--- config.mk ---
export PLATFORM = asap7
export DESIGN_NAME = pkt_gen_data_flat
export DESIGN_NICKNAME = d
export VERILOG_FILES = /design/src/rtl/pkt_gen_pkg.sv /design/src/rtl/pkt_gen_data_if.sv /design/src/rtl/pkt_gen_prbs9.sv /design/src/rtl/pkt_gen_data.sv /design/src/flat_wrapper.sv
export SDC_FILE = /design/constraint.sdc
export NUM_CORES = 2
export LEC_CHECK = 0
export ABC_AREA = 1
export BUFFER_PORTS_ARGS = -buffer_cell BUFx2_ASAP7_75t_R
export CORE_ASPECT_RATIO = 1.75
export CORE_MARGIN = 1
export CORE_UTILIZATION = 50
export CORNER = TC
export DETAILED_ROUTE_END_ITERATION = 8
export PLACE_DENSITY = 0.75
export RECOVER_POWER = 25
export SLEW_MARGIN = 20
export SYNTH_ARGS = -nofsm -noshare
export SYNTH_HDL_FRONTEND = slang
export SYNTH_HIERARCHICAL = 1
export SYNTH_MINIMUM_KEEP_SIZE = 0
export SYNTH_SLANG_ARGS = --single-unit
--- constraint.sdc ---
# times in ps, capacitances in fF
create_clock -name clk -period 2090 [get_ports clk]
set_input_delay 418 -clock clk [delete_from_list [all_inputs] [get_ports clk]]
set_output_delay 418 -clock clk [all_outputs]
set_load 1 [all_outputs]
--- src/rtl/pkt_gen_pkg.sv ---
// Shared constants, types and the PRBS9 step function for the self-test
// frame generator.
package pkt_gen_pkg;

    localparam int LANES = 96;
    localparam int DW    = 9;

    typedef enum logic [1:0] {
        PKT_MODE_FIXED  = 2'd0,
        PKT_MODE_RAMP   = 2'd1,
        PKT_MODE_PRBS   = 2'd2,
        PKT_MODE_LANEID = 2'd3
    } pkt_mode_e;

    localparam logic [DW-1:0] PRBS9_SEED  = 9'h1FF;
    localparam int            PRBS9_TAP_A = 8;
    localparam int            PRBS9_TAP_B = 4;

    localparam logic [1:0] ST_IDLE = 2'd0;
    localparam logic [1:0] ST_RUN  = 2'd1;
    localparam logic [1:0] ST_DONE = 2'd2;

    // Burst configuration latched at start so mid-burst register writes are inert.
    typedef struct packed {
        pkt_mode_e     mode;
        logic [DW-1:0] fixed_val;
        logic [DW-1:0] step_val;
        logic [15:0]   len_val;
    } pkt_cfg_t;

    function automatic logic [DW-1:0] prbs9_adv(input logic [DW-1:0] s);
        return {s[DW-2:0], s[PRBS9_TAP_A] ^ s[PRBS9_TAP_B]};
    endfunction

endpackage

--- src/rtl/pkt_gen_data_if.sv ---
// Frame output bus of the pattern generator towards the ADC/test-data selector.
interface pkt_gen_data_if;
    import pkt_gen_pkg::*;

    logic [LANES*DW-1:0] pkt_gen_data;
    logic                pkt_gen_valid;
    logic                pkt_gen_busy;
    logic                pkt_gen_done;
    logic [15:0]         pkt_gen_frame_cnt;

    modport master (
        output pkt_gen_data, pkt_gen_valid, pkt_gen_busy, pkt_gen_done, pkt_gen_frame_cnt
    );
    modport slave (
        input  pkt_gen_data, pkt_gen_valid, pkt_gen_busy, pkt_gen_done, pkt_gen_frame_cnt
    );
endinterface

--- src/rtl/pkt_gen_prbs9.sv ---
// Unrolls the PRBS9 LFSR across one frame: lane k gets the state after k
// advances from the seed, and next_seed is the state after LANES advances.
module pkt_gen_prbs9
    import pkt_gen_pkg::*;
(
    input  logic [DW-1:0]             seed,
    output logic [LANES-1:0][DW-1:0]  states,
    output logic [DW-1:0]             next_seed
);

    always_comb begin
        logic [DW-1:0] s;
        s = seed;
        for (int k = 0; k < LANES; k++) begin
            states[k] = s;
            s         = prbs9_adv(s);
        end
        next_seed = s;
    end

endmodule

--- src/rtl/pkt_gen_data.sv ---
// Self-test frame generator: one 96-lane frame per clock in fixed, ramp,
// PRBS9 or lane-ID pattern, for a finite or continuous burst.
module pkt_gen_data
    import pkt_gen_pkg::*;
(
    input  logic                 clk,
    input  logic                 rst_n,
    input  logic                 rf_self_mode,
    input  logic                 rf_pkt_start,
    input  logic [1:0]           rf_pkt_mode,
    input  logic [DW-1:0]        rf_pkt_fixed,
    input  logic [DW-1:0]        rf_pkt_step,
    input  logic [15:0]          rf_pkt_len,
    pkt_gen_data_if.master       out_if
);

    logic [1:0]                state_q, state_d;
    pkt_cfg_t                  cfg_q, cfg_d, cfg_in, cfg_g;
    logic [DW-1:0]             base_q, base_d, seed_q, seed_d;
    logic [DW-1:0]             g_base, g_seed, base_adv, seed_adv;
    logic [15:0]               cnt_q, cnt_d;
    logic [LANES*DW-1:0]       data_q, data_d;
    logic                      valid_q, valid_d, busy_q, busy_d, done_q, done_d;
    logic [LANES-1:0][DW-1:0]  frame, prbs_states;
    logic                      start_ok;

    assign start_ok = (state_q == ST_IDLE) && rf_self_mode && rf_pkt_start;
    assign cfg_in   = '{mode: pkt_mode_e'(rf_pkt_mode), fixed_val: rf_pkt_fixed,
                        step_val: rf_pkt_step, len_val: rf_pkt_len};

    // Frame 0 is registered on the start edge, so it is built from the live
    // inputs and reset seeds; later frames come from the shadow state.
    assign cfg_g    = start_ok ? cfg_in : cfg_q;
    assign g_base   = start_ok ? '0 : base_q;
    assign g_seed   = start_ok ? PRBS9_SEED : seed_q;
    assign base_adv = g_base + DW'(LANES) * cfg_g.step_val;

    pkt_gen_prbs9 u_prbs9 (
        .seed      (g_seed),
        .states    (prbs_states),
        .next_seed (seed_adv)
    );

    for (genvar k = 0; k < LANES; k++) begin : g_lane
        logic [DW-1:0] ramp;
        assign ramp     = g_base + DW'(k) * cfg_g.step_val;
        assign frame[k] = (cfg_g.mode == PKT_MODE_FIXED) ? cfg_g.fixed_val :
                          (cfg_g.mode == PKT_MODE_RAMP)  ? ramp :
                          (cfg_g.mode == PKT_MODE_PRBS)  ? prbs_states[k] :
                                                           DW'(k);
    end

    always_comb begin
        state_d = state_q;
        cfg_d   = cfg_q;
        base_d  = base_q;
        seed_d  = seed_q;
        cnt_d   = cnt_q;
        data_d  = '0;
        valid_d = 1'b0;
        busy_d  = 1'b0;
        done_d  = 1'b0;
        unique case (state_q)
            ST_IDLE: begin
                if (start_ok) begin
                    state_d = ST_RUN;
                    cfg_d   = cfg_in;
                    cnt_d   = '0;
                    base_d  = base_adv;
                    seed_d  = seed_adv;
                    data_d  = frame;
                    valid_d = 1'b1;
                    busy_d  = 1'b1;
                end
            end
            ST_RUN: begin
                // The frame on the bus this cycle is counted on this edge.
                cnt_d = (cnt_q == 16'hFFFF) ? cnt_q : cnt_q + 16'd1;
                if (!rf_self_mode) begin
                    state_d = ST_IDLE;
                end else if (cfg_q.len_val != 16'd0 && cnt_q == cfg_q.len_val - 16'd1) begin
                    state_d = ST_DONE;
                    done_d  = 1'b1;
                end else begin
                    base_d  = base_adv;
                    seed_d  = seed_adv;
                    data_d  = frame;
                    valid_d = 1'b1;
                    busy_d  = 1'b1;
                end
            end
            ST_DONE: state_d = ST_IDLE;
            default: state_d = ST_IDLE;
        endcase
    end

    always_ff @(posedge clk or negedge rst_n) begin
        if (!rst_n) begin
            state_q <= ST_IDLE;
            cfg_q   <= '0;
            base_q  <= '0;
            seed_q  <= PRBS9_SEED;
            cnt_q   <= '0;
            data_q  <= '0;
            valid_q <= 1'b0;
            busy_q  <= 1'b0;
            done_q  <= 1'b0;
        end else begin
            state_q <= state_d;
            cfg_q   <= cfg_d;
            base_q  <= base_d;
            seed_q  <= seed_d;
            cnt_q   <= cnt_d;
            data_q  <= data_d;
            valid_q <= valid_d;
            busy_q  <= busy_d;
            done_q  <= done_d;
        end
    end

    assign out_if.pkt_gen_data      = data_q;
    assign out_if.pkt_gen_valid     = valid_q;
    assign out_if.pkt_gen_busy      = busy_q;
    assign out_if.pkt_gen_done      = done_q;
    assign out_if.pkt_gen_frame_cnt = cnt_q;

endmodule

--- src/flat_wrapper.sv ---
// flat-port wrapper written by rule: the top's interface ports become plain ports
module pkt_gen_data_flat import pkt_gen_pkg::*;
  (clk, rst_n, rf_self_mode, rf_pkt_start, rf_pkt_mode, rf_pkt_fixed, rf_pkt_step, rf_pkt_len, out_if_pkt_gen_data, out_if_pkt_gen_valid, out_if_pkt_gen_busy, out_if_pkt_gen_done, out_if_pkt_gen_frame_cnt);
  pkt_gen_data_if out_if_i ();
  input  logic clk;
  input  logic rst_n;
  input  logic rf_self_mode;
  input  logic rf_pkt_start;
  input  logic [1:0] rf_pkt_mode;
  input  logic [DW-1:0] rf_pkt_fixed;
  input  logic [DW-1:0] rf_pkt_step;
  input  logic [15:0] rf_pkt_len;
  output wire logic [$bits(out_if_i.pkt_gen_data)-1:0] out_if_pkt_gen_data;
  output wire logic [$bits(out_if_i.pkt_gen_valid)-1:0] out_if_pkt_gen_valid;
  output wire logic [$bits(out_if_i.pkt_gen_busy)-1:0] out_if_pkt_gen_busy;
  output wire logic [$bits(out_if_i.pkt_gen_done)-1:0] out_if_pkt_gen_done;
  output wire logic [$bits(out_if_i.pkt_gen_frame_cnt)-1:0] out_if_pkt_gen_frame_cnt;
  assign out_if_pkt_gen_data = out_if_i.pkt_gen_data;
  assign out_if_pkt_gen_valid = out_if_i.pkt_gen_valid;
  assign out_if_pkt_gen_busy = out_if_i.pkt_gen_busy;
  assign out_if_pkt_gen_done = out_if_i.pkt_gen_done;
  assign out_if_pkt_gen_frame_cnt = out_if_i.pkt_gen_frame_cnt;
  pkt_gen_data u_core (.clk(clk), .rst_n(rst_n), .rf_self_mode(rf_self_mode), .rf_pkt_start(rf_pkt_start), .rf_pkt_mode(rf_pkt_mode), .rf_pkt_fixed(rf_pkt_fixed), .rf_pkt_step(rf_pkt_step), .rf_pkt_len(rf_pkt_len), .out_if(out_if_i));
endmodule
After elaboration in Yosys (flattened, before gate mapping)
Index checks and enable logic that the tools add are counted.

storage, ports and cells
  flip-flop bits (word level) = 938
  output and inout port bits = 883
  logic and storage cells = 632
  bits of input ports = 40

operators by class
  reductions and logical operators = 11
  multipliers = 89
  bitwise gates (word level) = 96
  equal/unequal tests = 10
  add/subtract/negate cells = 98
  mux-type cells = 317

operators by type and width
  kind                                             number
  two-way mux 9 bit                                296
  two-way mux 864 bit                              3
  one-hot mux 864 bit (2 select lines)             1
  adder 9 bit                                      96
  multiplier 6 x 9 -> 9 bit, first input constant  16
  multiplier 7 x 9 -> 9 bit, first input constant  16
  XOR 1 bit                                        96
  multiplier 5 x 9 -> 8 bit, first input constant  8
  multiplier 5 x 9 -> 9 bit, first input constant  8
  multiplier 6 x 9 -> 8 bit, first input constant  8
  multiplier 4 x 9 -> 7 bit, first input constant  4
  multiplier 4 x 9 -> 8 bit, first input constant  4
  multiplier 4 x 9 -> 9 bit, first input constant  4
  multiplier 5 x 9 -> 7 bit, first input constant  4
  two-way mux 36 bit                               1
  one-hot mux 9 bit (2 select lines)               2
  two-way mux 16 bit                               2
  one-hot mux 16 bit (2 select lines)              1
  multiplier 3 x 9 -> 6 bit, first input constant  2
  multiplier 3 x 9 -> 7 bit, first input constant  2
  multiplier 3 x 9 -> 8 bit, first input constant  2
  multiplier 3 x 9 -> 9 bit, first input constant  2
  multiplier 4 x 9 -> 6 bit, first input constant  2
  adder 16 x 1 -> 16 bit, second input constant    1
  26 further kinds                                 40

Depth between registers and ports, before layout
  depth after elaboration = 29
  mapped depth = 28
  mapped depth without buffers = 25

By module
The synthesis kept the hierarchy.

by module, submodules not included
  module         instances  area an instance (µm²)  sequential area each (µm²)  cells each
  pkt_gen_data   1          1050.504                355.577                     7824
  pkt_gen_prbs9  1          80.525                  0.000                       976

Worst setup path before layout
No wires, ideal clock.

  path type = input port to flip-flop
  start = input port rf_self_mode
  end = register u_core.data_q[566] (netlist: u_core/out_if.pkt_gen_data[566])
  arrival = 1510.0 ps
  setup slack = 561.1 ps
  buffers on the path = 4
  data required time = 2071.2 ps
  setup time = 18.8 ps
  cell stages on the path = 25
  cell sequence = AND2x4 NAND2x1 OAI21x1 BUFx2 BUFx2 BUFx2 FAx1 BUFx2 INVx1 FAx1 INVx1 FAx1 FAx1 XNOR2x2 INVx1 NOR2x1 INVx1 OA21x2 FAx1 XNOR2x2 XOR2x2 XOR2x2 XOR2x2 AO22x1 OA21x2

between the ends
  cells in the longest elaborated chain, start to end = 20
  elaborated cells between the ends (all ways) = 55
  classes of those cells = add/sub (1); mul (1); eq/ne (2); mux (10); bitwise (38); reduce/logical (3)

ends and longest elaborated chain
  element                                                                             RTL line             RTL
  start: declaration                                                                  flat_wrapper.sv:7    input logic rf_self_mode;
  parallel branches: the longest is 19 deep, another holds multiplier 5 x 9 -> 8 bit  n/a
  one-hot mux 864 bit (2 select lines) (*)                                            pkt_gen_data.sv:63   unique case (state_q)
  via u_core.data_d[566]                                                              pkt_gen_data.sv:22   logic [LANES*DW-1:0] data_q, data_d;
  end signal: assignment                                                              pkt_gen_data.sv:114  data_q <= data_d;
  end: declaration                                                                    pkt_gen_data.sv:22

Mark *: on every way through the listed nets, which the timed path passes.
A chain may end at the register's enable or synchronous reset.

Final worst setup path
  start = input port rf_self_mode
  end = register u_core.data_q[431] (netlist: u_core/out_if.pkt_gen_data[431])

between the ends
  cells in the longest elaborated chain, start to end = 17
  elaborated cells between the ends (all ways) = 40
  classes of those cells = add/sub (1); mul (1); eq/ne (2); mux (10); bitwise (23); reduce/logical (3)

ends and longest elaborated chain
  element                                                                             RTL line
  parallel branches: the longest is 16 deep, another holds multiplier 6 x 9 -> 9 bit  n/a
  one-hot mux 864 bit (2 select lines) (*)                                            pkt_gen_data.sv:63
  via u_core.data_d[431]                                                              pkt_gen_data.sv:22

Marks and branches as above.

==> summary.txt <==
Status
  • Status: finished, violations left
  • Failing checks: max-slew violations

STA
  • Final setup fails: 0
  • Fin. max-slew vios: 413
  • Worst-Margin Slew: approximately 460 ps
  • Final Hold Viols: 0
  • Max Freq: 632 MHz
  • Fin Clk Skew: between 15 and 20 ps
  • Min Tclk post-route: about 1600 ps
  • Setup TNS: 0 ps
  • RSZ-0062 raised after global routing: false
  • Min setup slack post-route: between 500 and 600 ps
  • Final period utilization: 75.7%
  • Slew HR: -42.7%

Clocking
  • Post-CTS Setup Inserts: 0
  • CTS Buf Count: 47
  • CTS Hold Bufs: 0
  • H-tree level count: 2
  • Clk pin slew, worst setup/hold paths: between 15 and 20 ps
  • Clock Path Buffers: 3
  • CTS tree: built
  • PostCTS Resize Cnt: 0
  • Clock latency on the worst-skew pair: approximately 110 ps
  • CTS root buf: BUFx16f
  • CTS sink count: about 940

Yosys
  • Yosys top cell by area: DFFASRHQNx1
  • Post-Synthesis Cell Area: between 0.001 and 0.0015 mm^2
  • Synth Register Bits: about 940
  • Top cells by area, synth: DFFASRHQNx1, XOR2x2, BUFx2, FAx1, INVx1
  • Area share of the largest cell type after synthesis: a little under a third
  • Post-Syn Instances: 8800
  • Post-synthesis sequential area ratio: a little under a third
  • Simple-gate portion of the synthesized area: 12.2%
  • Async S/R FF share, synth: between 90% and 100%
  • Adder-Cell Fraction of Synth Area: 8.68%
  • Post-synthesis xor/xnor area fraction: roughly 14%
  • Warnings, synthesis: 34
  • Synth cell types: between 40 and 50
  • Prevailing post-synth register cell: DFFASRHQNx1
  • Avg Inst Size Synth: around 0.13 um^2
  • Compound-Gate Fraction of Synth Area: around a fifth
  • Post-synth top cells: INVx1, BUFx2, DFFASRHQNx1
  • Largest family of logic cells by synthesized area: compound AO/OA/AOI/OAI gates
  • Most instantiated library cell after synthesis: INVx1

Layout
  • Register area: 356 um^2
  • Layout cell share with drive strength beyond 1: roughly a third
  • Final nets: about 10000
  • Area Overhead vs Synth: 7.02%
  • Fillers: ~11000
  • Post-route cell area: 0.00121 mm^2
  • Antenna Cells: 0
  • Area of the multi-input gates: 613 um^2

Global routing
  • Number of global-route vias before repair: 73900
  • First-pass GRT wire length: 60900 um
  • Total grt overflow: 0
  • GRT Total Usage: 22.2%
  • Largest net degree at the start of global routing: approximately 140

Route
  • WL per Instance: 4.62 um
  • Number of iterations in the first detailed-routing pass: 6
  • Initial drt markers: 2512
  • Via count: 88100
  • DRC: 0
  • ANT nets after route: 0
  • DR vias/cell: roughly 8.6
  • WL final: about 47000 um

Setup path
  • Slowest cell on crit path: FAx1
  • CP max FO: 76
  • Critical Path End Type: register
  • CP required: between 2000 and 2500 ps
  • Setup slack, reg-to-reg: between 700 and 800 ps
  • Critical Path AT: 1659 ps
  • Critical path class: in2reg
  • Worst setup SP type: input pin
  • Critical Path, Cell by Cell: BUFx2 -> NAND2x1 -> NOR2x1 -> BUFx2 -> NOR2x1 -> INVx1 -> FAx1 -> XOR2x2 -> INVx1 -> NAND2x1 -> AND2x2 -> OAI21x1 -> FAx1 -> INVx1 -> FAx1 -> FAx1 -> INVx1 -> FAx1 -> XOR2x2 -> XOR2x2 -> XOR2x2 -> XOR2x2 -> AO221x1 -> AND2x2
  • CP max stage delay: approximately 180 ps

Placement
  • DP Wirelength: approximately 37000 um
  • Port bufs: approximately 920
  • Pre-CTS setup slack: between 500 and 600 ps
  • Placed cell areas: roughly 0.0012 mm^2
  • Gpl congestion: ~0.82

Die
  • Die height: about 65 um
  • Initial core utilization: between 50% and 60%
  • Io pins: just over 900
  • Die width: ~38 um
  • DIE AREA: between 0.002 and 0.0025 mm^2
  • Row count: 232
  • Core Region: 0.00225 mm^2

Min path
  • Tightest Hold Check Type: reg2reg

Run
  • Max-Cap Viols: 0
[path summary, 6_finish.rpt]
kind,end,cells after the start,start
setup / recovery,u_core/out_if.pkt_gen_data[431]$_DFF_PN0_,24,rf_self_mode
hold / removal,u_core/base_q[4]$_DFFE_PN0P_,1,u_core/base_q[4]$_DFFE_PN0P_
setup reg to reg,u_core/out_if.pkt_gen_data[431]$_DFF_PN0_,23,u_core/state_q[1]$_DFFE_PN0P_
hold reg to reg,u_core/base_q[4]$_DFFE_PN0P_,1,u_core/base_q[4]$_DFFE_PN0P_
max in group asynchronous,u_core/out_if.pkt_gen_data[316]$_DFF_PN0_,5,rst_n
min in group asynchronous,u_core/cfg_q[23]$_DFFE_PN0P_,2,rst_n
[cell families (layout without fill, tap and decap cells)]
family / Yosys count / count (layout)
buffers and inverters: 2841 / 2747
and+or+nand+nor: 1533 / 1533
xor gates and xnor gates: 1005 / 1005
DFF: 938 / 938
AOI/OAI and AO/OA: 1951 / 1951
adders and majority gates: 531 / 531
other: 1 / 938
[metal layers]
metal  wire [um]  share of wire (%)  track usage [%]
M2         10200                 22             36.8
M3         21400                 45             43.1
M4          7700                 16             9.19
M5          7630                 16             20.7
M6            93               0.20           0.0677
M7           237               0.50            0.929
[sequential cells by signal (all words and copies together) (netlist names)]
| name | flops |
|---|---|
| u_core/out_if.pkt_gen_data | 864 |
| u_core/cfg_q | 36 |
| u_core/out_if.pkt_gen_frame_cnt | 16 |
| u_core/base_q | 9 |
| u_core/seed_q | 9 |
| u_core/state_q | 2 |
| u_core/out_if.pkt_gen_busy | 1 |
| u_core/out_if.pkt_gen_done | 1 |
[critical path: cells and delay by family]
family	cells	cell delay, ps
compound gates	2	43
xor+xnor	5	191
fa+ha+maj	5	285
buf+inv	6	356
simple gates	6	319
[cell type report]
cell class,count,area share [%]
tie cells,938,3.39
inverters,1572,5.71
multi-input cells,5020,50.7
flip-flops and latches,938,29.4
clock buffers,65,1.84
repair buffers,1090,7.25
well taps,581,1.40
clock inverters,20,0.365
[stage by stage]
stage               hold slack (ps)  util (%)  instances
floorplan                      59.8         -       9737
global placement               62.5      52.4      10100
detailed placement             61.7      52.4      10100
CTS                            61.5      53.6      10200
global route                   62.7      53.8      10200
finish                         62.1      53.8      10200
[cell usage in the layout, fill, tap and decap left out, types with 4 or more instances in the layout]
cell type,instances
AO221x1,47
OR3x1,57
NAND3x1,26
BUFx3,110
OAI22x1,7
OR2x2,8
MAJx2,140
INVx4,7
XOR2x1,11
AOI22x1,5
INVx1,1557
OA211x2,154
OA21x2,329
NAND2x1,497
NOR2x1,640
BUFx16f,10
BUFx6f,19
AND3x1,36
BUFx10,10
AO32x1,32
NOR2x2,7
XNOR2x2,145
AO22x1,95
BUFx24,51
AOI221x1,12
INVx2,10
BUFx2,951
AND2x2,237
NAND2x2,15
DFFASRHQNx1,938
XOR2x2,847
AO21x1,385
FAx1,391
AOI21x1,549
TIEHIx1,938
OAI21x1,330
INVx5,4
Power is left out: the tool's default activity adds up to more than one toggle a clock period on the data nets, which glitch-free logic cannot reach.
